File: src/rtl/svm_pkg.sv
// -----------------------------------------------------------------------------
// svm_pkg
// Shared definitions for the 6-class linear SVM classifier.
//   - Class count and accumulator width.
//   - Weight, bias, accumulator and class-index types.
//   - Trained coefficient tables W[class][feature] and B[class]. These come from
//     the model-generation flow. Regenerate them there and do not hand-edit.
// -----------------------------------------------------------------------------
package svm_pkg;

    localparam int N_classes    = 6;
    localparam int N_FEATURES   = 33;
    localparam int INPUT_W      = 4;
    localparam int WEIGHT_W     = 4;
    localparam int BIAS_W       = 4;
    localparam int FEATURE_BITS = 6;
    localparam int CLASS_W      = 3;

    // The worst-case sum is 33 * 15 * 8 + 8 = 3968. This fits in a 14-bit
    // signed range, so the accumulators need no saturation logic.
    localparam int ACC_W = INPUT_W + WEIGHT_W + FEATURE_BITS;

    typedef logic signed [WEIGHT_W-1:0] weight_t;
    typedef logic signed [BIAS_W-1:0]   bias_t;
    typedef logic signed [ACC_W-1:0]    acc_t;
    typedef logic        [CLASS_W-1:0]  class_t;

    localparam weight_t W [N_classes][N_FEATURES] = '{
        '{ 2, -1,  3,  0, -4,  5,  1, -2,  6, -7,  0,  3, -3,  2, -5,  4,  1,
          -1,  7, -8,  2,  0, -2,  3, -6,  5,  1, -4,  2, -1,  0,  6, -3},
        '{ 1,  4, -2,  5, -1,  0, -6,  3,  2, -3,  7, -4,  1,  0, -2,  6, -5,
           3, -1,  2, -7,  4,  0,  1, -3,  5, -8,  2,  3, -2,  4, -1,  1},
        '{ 7, -3,  0,  2,  6, -1, -4,  5,  0,  3, -2,  1, -6,  4,  2, -5,  0,
           7, -3,  1,  5, -2, -1,  4,  0, -7,  3,  2, -4,  6,  1, -1,  2},
        '{-2,  0,  5, -3,  1,  4, -2, -6,  3,  7, -1,  2,  0, -4,  6, -3,  2,
          -5,  1,  0,  3, -1,  6, -2,  4, -8,  0,  5, -3,  1,  2, -7,  4},
        '{ 7,  2, -4,  1, -3,  6,  0, -1,  5, -2,  3, -6,  4,  1, -7,  0,  2,
          -3,  5, -4,  1,  7, -5,  0,  2, -1,  6, -3, -2,  4,  0,  3, -6},
        '{-8,  5,  1, -5,  3, -2,  7,  0, -4,  1,  6, -3,  2, -1,  4, -6,  3,
           0, -2,  5, -1, -3,  4,  6, -5,  2, -1,  0,  7, -4,  3, -2, -1}
    };

    localparam bias_t B [N_classes] = '{-3, 1, 5, 2, 5, -8};

endpackage

File: src/rtl/svm_argmax.sv
// -----------------------------------------------------------------------------
// svm_argmax
// Combinational 6-way signed maximum. On a tie, the lowest class index wins.
// Ports:
//   score_i : per-class signed scores
//   idx_o   : index of the winning class (0..5)
// -----------------------------------------------------------------------------
module svm_argmax
    import svm_pkg::*;
(
    input  acc_t   score_i [N_classes],
    output class_t idx_o
);

    acc_t best;

    // NOTE: every variable driven here gets a value before any conditional
    // update. Without that default, the synthesis tool infers a latch.
    always_comb begin
        best  = score_i[0];
        idx_o = '0;
        for (int c = 1; c < N_classes; c++) begin
            // A strict greater-than keeps the earlier (lower) index on a tie.
            if (score_i[c] > best) begin
                best  = score_i[c];
                idx_o = class_t'(c);
            end
        end
    end

endmodule

File: src/rtl/top.sv
// -----------------------------------------------------------------------------
// top
// Sequential one-vs-rest linear SVM. Each clock processes one feature, and all
// six class accumulators add w[c][cnt] * x[cnt] in parallel. After the last
// feature, the argmax of (accumulator + bias) is registered into w_class and
// ready is raised. Both outputs then hold until the next reset. A reset pulse
// starts a new sample.
// Ports:
//   clk     : rising-edge clock
//   rst_n   : asynchronous active-low reset. It aborts any evaluation and
//             restarts it.
//   in      : packed unsigned features. Feature i is
//             in[i*inputWidth +: inputWidth]. The input must be held stable
//             until ready.
//   ready   : result-valid flag. It rises on the 34th edge after reset release.
//   w_class : index of the winning class (0..5)
// -----------------------------------------------------------------------------
module top
    import svm_pkg::*;
#(
    parameter int weightWidth  = 4,
    parameter int feature_bits = 6,
    parameter int N_features   = 33,
    parameter int biasWidth    = 4,
    parameter int inputWidth   = 4
) (
    input  logic                             clk,
    input  logic                             rst_n,
    input  logic [N_features*inputWidth-1:0] in,
    output logic                             ready,
    output logic [2:0]                       w_class
);

    typedef enum logic {
        RUN  = 1'b0,
        DONE = 1'b1
    } state_e;

    localparam logic [feature_bits-1:0] LAST_CNT = feature_bits'(N_features);

    state_e                  state_q, state_d;
    logic [feature_bits-1:0] cnt_q, cnt_d;
    acc_t                    acc_q [N_classes];
    acc_t                    acc_d [N_classes];
    logic                    ready_q, ready_d;
    class_t                  w_class_q, w_class_d;

    logic                    feat_active;
    logic [feature_bits-1:0] feat_idx;
    logic [inputWidth-1:0]   x_sel;
    acc_t                    x_ext;
    acc_t                    prod  [N_classes];
    acc_t                    score [N_classes];
    class_t                  arg_idx;

    // Once cnt reaches N_features, the index is parked at 0. This keeps the
    // feature and weight lookups in range during the final compare cycle.
    assign feat_active = (cnt_q < LAST_CNT);
    assign feat_idx    = feat_active ? cnt_q : '0;
    assign x_sel       = in[feat_idx*inputWidth +: inputWidth];

    // Features are unsigned, so they are zero-extended before the signed
    // multiply.
    assign x_ext = acc_t'(x_sel);

    always_comb begin
        for (int c = 0; c < N_classes; c++) begin
            prod[c]  = x_ext * acc_t'(signed'(W[c][feat_idx][weightWidth-1:0]));
            // The bias is sign-extended and added at product-LSB alignment.
            // It is applied only at the compare, so the accumulators start
            // from zero.
            score[c] = acc_q[c] + acc_t'(signed'(B[c][biasWidth-1:0]));
        end
    end

    svm_argmax u_argmax (
        .score_i (score),
        .idx_o   (arg_idx)
    );

    always_comb begin
        state_d   = state_q;
        cnt_d     = cnt_q;
        ready_d   = ready_q;
        w_class_d = w_class_q;
        for (int c = 0; c < N_classes; c++) begin
            acc_d[c] = acc_q[c];
        end

        unique case (state_q)
            RUN: begin
                if (feat_active) begin
                    for (int c = 0; c < N_classes; c++) begin
                        acc_d[c] = acc_q[c] + prod[c];
                    end
                    cnt_d = cnt_q + 1'b1;
                end else begin
                    w_class_d = arg_idx;
                    ready_d   = 1'b1;
                    state_d   = DONE;
                end
            end
            DONE: begin
                // Hold the result until reset.
            end
            default: state_d = RUN;
        endcase
    end

    // NOTE: state registers take non-blocking assignments only. This way, every
    // flop samples values from before the edge, whatever the process order.
    // The accumulator array is a small bank of flops, not a RAM, so each
    // element takes the asynchronous reset. A restart must begin from zero.
    always_ff @(posedge clk or negedge rst_n) begin
        if (!rst_n) begin
            state_q   <= RUN;
            cnt_q     <= '0;
            ready_q   <= 1'b0;
            w_class_q <= '0;
            for (int c = 0; c < N_classes; c++) begin
                acc_q[c] <= '0;
            end
        end else begin
            state_q   <= state_d;
            cnt_q     <= cnt_d;
            ready_q   <= ready_d;
            w_class_q <= w_class_d;
            for (int c = 0; c < N_classes; c++) begin
                acc_q[c] <= acc_d[c];
            end
        end
    end

    assign ready   = ready_q;
    assign w_class = w_class_q;

endmodule

File: config.mk
export PLATFORM = asap7
export DESIGN_NAME = top
export DESIGN_NICKNAME = d
export VERILOG_FILES = /design/src/rtl/svm_pkg.sv /design/src/rtl/svm_argmax.sv /design/src/rtl/top.sv
export SDC_FILE = /design/constraint.sdc
export NUM_CORES = 1
export LEC_CHECK = 0
export BUFFER_PORTS_ARGS = -buffer_cell BUFx2_ASAP7_75t_R
export CAP_MARGIN = 20
export CORE_ASPECT_RATIO = 1.1
export CORE_UTILIZATION = 31
export CORNER = BC
export DETAILED_ROUTE_END_ITERATION = 8
export MAX_ROUTING_LAYER = M5
export PLACE_DENSITY_LB_ADDON = 0.1
export SKIP_CTS_REPAIR_TIMING = 1
export SLEW_MARGIN = 20
export SYNTH_ARGS = -nofsm -noshare
export SYNTH_HDL_FRONTEND = slang
export SYNTH_SLANG_ARGS = --single-unit
File: constraint.sdc
# times in ps, capacitances in fF
create_clock -name clk -period 1150 [get_ports clk]
set_input_delay 115 -clock clk [delete_from_list [all_inputs] [get_ports clk]]
set_output_delay 115 -clock clk [all_outputs]
set_load 5 [all_outputs]
==> results of run 1 <==
-- flip-flops by register name, summed over array words and instances (netlist names) --
| signal | count |
|---|---|
| acc_q | 84 |
| cnt_q | 6 |
| ready | 1 |
| state_q | 1 |
| w_class | 3 |
-- per-stage QoR --
stage	cell area, um^2	std cells	setup slack, ps
floorplan	266	2297	235
global placement	274	2588	65.7
detailed placement	274	2588	56.6
CTS	277	2604	53.5
global route	277	2604	14.0
finish	277	2604	46.6
-- cell families (layout without fill, tap and decap cells) --
| logic type | after synthesis | after routing | synth area share (%) |
|---|---|---|---|
| AOI/OAI and AO/OA | 672 | 672 | 30.2 |
| xor gates and xnor gates | 237 | 237 | 14.5 |
| adders and majority gates | 105 | 105 | 7.39 |
| buffers and inverters | 343 | 369 | 7.67 |
| DFF | 95 | 95 | 13.8 |
| other | 1 | 95 | 0.0167 |
| and+or+nand+nor | 750 | 750 | 26.4 |
-- worst register-to-register path: cells and delay by family (launching register included) --
family           cells  stage delay, ps
AO/OA/AOI/OAI       15             545
XOR/XNOR             3              84
AND/OR/NAND/NOR     11             392
flip-flops           1              69
-- area by class of cell --
class                      instances  share of cell area (%)
clock inverter                     4                   0.226
multi-input combinational       1764                    74.2
tie                               95                    1.50
inverter                         193                    3.05
sequential                        95                    13.0
timing repair buffer             160                    4.33
clock buffer                      12                   0.763
tap                              281                    2.96
-- path summary, 6_finish.rpt --
kind | cells after the start | slack, ps | to | startpoint
min in group asynchronous | 1 | 95 | acc_q[77] | rst_n
hold reg to reg | 1 | 40 | ready | ready
max in group asynchronous | 2 | 920 | acc_q[9] | rst_n
setup reg to reg | 29 | 47 | w_class[1] | acc_q[57]
setup / recovery | 29 | 47 | w_class[1] | acc_q[57]
hold / removal | 1 | 40 | ready | ready
-- cells in the mapped netlist, types with 4 or more instances --
master         n
OAI22x1        6
AO211x2       19
AND3x1       105
MAJx2         29
BUFx3          9
AO21x1       199
FAx1          76
OR4x1         35
NOR3x1        13
AOI21x1       56
BUFx6f         7
NAND2x1      122
OA22x2         4
OA31x2        10
XOR2x2        65
DFFASRHQNx1   95
AOI211x1      11
AO22x1        33
OA21x2       101
OR2x2         50
OR3x1         82
OAI21x1       55
AND4x1        23
BUFx2        133
INVx1        193
AOI22x1       11
OA211x2       54
AND2x2       204
NOR2x1        85
AO221x1       64
AO32x1        31
NAND3x1        8
OR5x1          9
XNOR2x2      170
AND5x1         8
AOI221x1       4
-- layout by cell type, fill, tap and decap left out, types with 9 or more instances in the layout --
cell / n
OA21x2: 101
OAI21x1: 55
AO221x1: 64
AO21x1: 199
NOR3x1: 13
AO22x1: 33
BUFx3: 23
AND3x1: 105
AO32x1: 31
AOI21x1: 56
TIEHIx1: 95
OR3x1: 82
OA211x2: 54
XOR2x2: 65
BUFx2: 138
NOR2x1: 85
AND2x2: 204
FAx1: 76
AOI211x1: 11
BUFx8: 9
NAND2x1: 122
MAJx2: 29
DFFASRHQNx1: 95
XNOR2x2: 170
INVx1: 193
AO211x2: 19
OR2x2: 50
AND4x1: 23
OR5x1: 9
AOI22x1: 11
OA31x2: 10
OR4x1: 35
-- layer usage --
metal | vias up | routed length (um) | track usage, %
M1 | 7701 | - | -
M2 | 11822 | 2900 | 19.7
M3 | 739 | 3830 | 19.9
M4 | 71 | 398 | 1.94
M5 | 0 | 101 | 1.18
M6 | 0 | 0 | -
M7 | - | 0 | -
==> out/metrics.yaml, run 1 <==
status: "finished clean"
firstDrtPassIters: 5
drive_gt1_share_pct: 38.8
cts_made_buffers: 9
holdWs_ps: 39.7
track_usage_pct: 11.6
grt_max_degree: 68
worstMarginPinSlew_ps: 165
critPathCaptureType: "register"
crit_buf_inv: 0
clock_sinks: 95
initialDrtViolationCount: 522
maxCapViolations: 0
startpoint_type: "register"
ys_async_sr_fraction_pct: 100
drv_slew: 0
cts_tree: "built"
worst_path_max_delay_cell: "DFFASRHQNx1"
path_max_fanout: 31
viasPerCell: 7.81
port_buffers: 137
grt_setup_unrepaired: "false"
ios: 138
setup_viol: 0
grt-ovfl-total: 0
wl_per_cell_um: 2.78
postLayoutCoreUtil_pct: 33.1
drc: 0
synth_seq_cells: 95
path_class: "register to register"
yosysSeqAreaShare_pct: 13.8
h-tree-depth: 3
clk_latency_ps: 47
fmax_mhz: 906
die_area_um2: 964
die_h_um: 32.5
period_share_pct: 95.9
antennaDiodeCount: 0
synth_cell_types: 50
clock-root-buffer: "BUFx8"
required_ps: 1184
min_path_type: "register to register"
start_util_pct: 31.3
setup_tns_ps: 0
hold_violations: 0
die_w_um: 29.7
seqCellArea_um2: 36.0
grt_pass1_vias: 18864
routed_wl_um: 7230
critPathArrivalTime_ps: 1137
fillCellCount: 4168
synth.largest_area_cell: "DFFASRHQNx1"
rows: 112
syn_area_um2: 262
synth_ff_type: "DFFASRHQNx1"
core_area_um2: 836
slew_headroom_pct: 48.4
postSynthCellCount: 2203
synth-warning-count: 1
clkSlewWorstSetupHoldPaths_ps: 17
clock_skew_ps: 4.21
area_growth_pct: 5.90
syn_avg_cell_area_um2: 0.119
post-route-min-period_ps: 1103
dp_hpwl_um: 5740
finalNetCount: 2528
critPathTopFamily: "compound AO/OA/AOI/OAI gates"
yosys-top-cells-area: "DFFASRHQNx1 14%, XNOR2x2 10%, AND2x2 6.8%, AO21x1 6.7%, FAx1 5.9%"
max_stage_delay_ps: 69
synth_top_cell_area_share_pct: 13.8
grt_pass1_wl_um: 10800
ant_nets: 0
place_congestion: 0.645
via_count: 20333
clockBufferDepth: 2
multiInputGateArea_um2: 205
Power of run 1 is not shown: default switching activity piles up to over one toggle a cycle in this logic, so the estimate is an artifact.
==> run 2, diff against run 1 <==
- BUFFER_PORTS_ARGS: -buffer_cell BUFx2_ASAP7_75t_R -> -buffer_cell BUFx3_ASAP7_75t_R
==> out/metrics.yaml, run 2 (same netlist as run 1, synthesis figures left out) <==
status: "finished clean"
ant_nets: 0
critPathCaptureType: "register"
reg2regPathDepth: 31
place_inst: 2591
fillCellCount: 4169
crit_path_frequent_cell: "XNOR2x2"
critPathArrivalTime_ps: 1123
hold_depth: 1
slew_headroom_pct: 43.3
post-route-min-period_ps: 1087
hp-start: "ready"
period_share_pct: 94.5
setup_viol: 0
cts_made_buffers: 9
hold_violations: 0
cts_tree: "built"
track_usage_pct: 11.5
clock_sinks: 95
largest_reg_flops: 84
r2r_end: "w_class[1]"
seqCellArea_um2: 36.0
finalNetCount: 2531
setup_tns_ps: 0
design_area_um2: 280
port_buffers: 137
top_register: "acc_q"
wl_per_cell_um: 2.76
grt_pass1_vias: 18897
die_w_um: 29.7
start_util_pct: 31.3
antennaDiodeCount: 0
die_h_um: 32.5
wl_m4_um: 447
ff2ff_setup_slack_ps: 63
rows: 112
worst_path_max_delay_cell: "DFFASRHQNx1"
min_path_type: "register to register"
ios: 138
startpoint: "acc_q[57]"
holdWs_ps: 39.4
initialDrtViolationCount: 514
holdPathEnd: "ready"
via_count: 20346
area_growth_pct: 6.89
required_ps: 1186
grt_max_degree: 68
clk_latency_ps: 48
worstMarginPinSlew_ps: 181
die_area_um2: 964
wl_m2_um: 2850
firstDrtPassIters: 4
clock-root-buffer: "BUFx8"
mostFrequentLayoutCell: "AND2x2"
grt-ovfl-total: 0
final_cell_mix: "204 x AND2x2, 199 x AO21x1, 193 x INVx1"
h-tree-depth: 3
drive_gt1_share_pct: 38.9
dp_hpwl_um: 5690
grt_setup_unrepaired: "false"
startpoint_type: "register"
path_max_fanout: 31
max_stage_delay_ps: 69
r2r_start: "acc_q[57]"
grt_pass1_wl_um: 10800
multiInputGateArea_um2: 205
fmax_mhz: 920
stdcell_count: 2607
maxCapViolations: 0
core_area_um2: 836
clock_skew_ps: 4.06
placed_area_um2: 277
routed_wl_um: 7190
m3_length_um: 3800
clockBufferDepth: 2
drc: 0
place_congestion: 0.648
viasPerCell: 7.80
path_class: "register to register"
clkSlewWorstSetupHoldPaths_ps: 18
drv_slew: 0
-- run 2: layout make-up --
| type | instances | area share (%) |
|---|---|---|
| repair buffers | 163 | 5.15 |
| tie cells | 95 | 1.49 |
| flip-flops and latches | 95 | 12.9 |
| inverters | 193 | 3.02 |
| well taps | 281 | 2.93 |
| clock buffers | 9 | 0.563 |
| multi-input cells | 1764 | 73.5 |
| clock inverters | 7 | 0.480 |
-- run 2: layer usage --
metal / up-vias / share of wire (%) / GRT usage (%)
M1: 7708 / - / -
M2: 11723 / 40 / 19.7
M3: 841 / 53 / 19.8
M4: 74 / 6.2 / 2.18
M5: 0 / 1.1 / 1.01
M6: 0 / 0 / -
M7: - / 0 / -
-- run 2: worst max path at each step --
stage / endpoint / slack (ps)
6_report: w_class[1] / 63
4_1_cts: w_class[1] / 73
3_3_place_gp: w_class[1] / 89
3_5_place_dp: w_class[1] / 77
2_1_floorplan: w_class[1] / 235
5_1_grt: w_class[1] / 39
-- run 2: critical path, delay by kind of cell, from the launching register on --
| kind | cells | cell delay [ps] |
|---|---|---|
| flip-flops | 1 | 69 |
| XOR/XNOR | 5 | 129 |
| AND/OR/NAND/NOR | 9 | 295 |
| buffers and inverters | 1 | 33 |
| AO/OA/AOI/OAI | 16 | 526 |
-- run 2: stage by stage --
stage,setup WS [ps],util (%)
global placement,89.0,33.1
finish,62.9,33.4
detailed placement,77.0,33.1
floorplan,235,-
global route,39.5,33.4
CTS,73.1,33.4
Power of run 2 is left out for the same reason.
==> run 3, diff against run 2 <==
- CORE_UTILIZATION: 31 -> 45
==> out/metrics.yaml, run 3 (same netlist as run 1, synthesis figures left out) <==
die_h_um: 27.3
status: "finished clean"
grt_max_degree: 69
antennaDiodeCount: 0
finalNetCount: 2524
max_stage_delay_ps: 69
setup_viol: 0
clk_latency_ps: 48
place_inst: 2488
path_max_fanout: 31
grt_setup_unrepaired: "false"
die_w_um: 25.0
drv_slew: 0
required_ps: 1183
maxCapViolations: 0
drive_gt1_share_pct: 38.7
initialDrtViolationCount: 785
slew_headroom_pct: 40.1
core_area_um2: 576
critPathArrivalTime_ps: 1128
h-tree-depth: 3
grt_pass1_vias: 18793
wl_m4_um: 449
dp_hpwl_um: 5220
track_usage_pct: 15.2
post-route-min-period_ps: 1095
place_congestion: 0.665
top_register: "acc_q"
hold_violations: 0
clkSlewWorstSetupHoldPaths_ps: 18
clock_skew_ps: 5.01
final_cell_mix: "204 x AND2x2, 199 x AO21x1, 193 x INVx1"
fmax_mhz: 913
port_buffers: 137
largest_reg_flops: 84
setup_tns_ps: 0
area_growth_pct: 5.74
critPathCaptureType: "register"
multiInputGateArea_um2: 205
ios: 138
rows: 93
seqCellArea_um2: 36.0
firstDrtPassIters: 4
startpoint_type: "register"
clockBufferDepth: 2
postLayoutCoreUtil_pct: 48.0
mostFrequentLayoutCell: "AND2x2"
grt_pass1_wl_um: 10100
wl_m2_um: 2490
cts_tree: "built"
via_count: 20626
clock_sinks: 95
worst_path_max_delay_cell: "DFFASRHQNx1"
start_util_pct: 45.4
period_share_pct: 95.2
m3_length_um: 3430
path_class: "register to register"
fillCellCount: 3145
ant_nets: 0
clock-root-buffer: "BUFx8"
wl_per_cell_um: 2.64
drc: 0
die_area_um2: 682
viasPerCell: 8.23
grt-ovfl-total: 0
cts_made_buffers: 9
min_path_type: "register to register"
routed_wl_um: 6630
worstMarginPinSlew_ps: 192
stdcell_count: 2505
run 3: cell count changes in the layout (fill, tap and decap cells not counted), sizes merged:
cell and delta:
BUF -7
run 3: worst max-delay path, delay by kind of cell (launching register included):
| family | cells | cell delay (ps) |
|---|---|---|
| AOI/OAI and AO/OA | 15 | 523 |
| and+or+nand+nor | 11 | 387 |
| DFF | 1 | 69 |
| xor gates and xnor gates | 3 | 83 |
run 3: metrics by stage:
step	instance area (um^2)	hold WS [ps]	setup WS, ps
floorplan	266	36.0	235
global placement	273	37.2	88.5
detailed placement	273	37.5	73.7
CTS	276	38.0	69.0
global route	277	39.4	32.1
finish	277	37.6	55.3
run 3: cell type report:
type | instances | share of cell area (%)
multi-input combinational | 1764 | 74.3
tap | 186 | 1.96
inverter | 193 | 3.05
tie | 95 | 1.50
timing repair buffer | 156 | 5.06
clock inverter | 7 | 0.548
clock buffer | 9 | 0.569
sequential | 95 | 13.0
run 3: metal layers:
layer | up-vias | track usage [%] | part of all wire (%)
M7 | - | - | 0
M1 | 7692 | - | -
M4 | 164 | 1.84 | 6.8
M6 | 0 | - | 0
M3 | 1081 | 25.3 | 52
M2 | 11689 | 26.5 | 38
M5 | 0 | 2.65 | 3.8
run 3: path summary, 6_finish.rpt:
kind	start	depth (start not counted)	slack [ps]	endpoint
min in group asynchronous	rst_n	1	70	acc_q[55]
max in group asynchronous	rst_n	3	964	acc_q[46]
min reg2reg	ready	1	38	ready
max reg2reg	acc_q[57]	29	55	w_class[1]
min	ready	1	38	ready
max	acc_q[57]	29	55	w_class[1]
Power of run 3 is left out for the same reason.
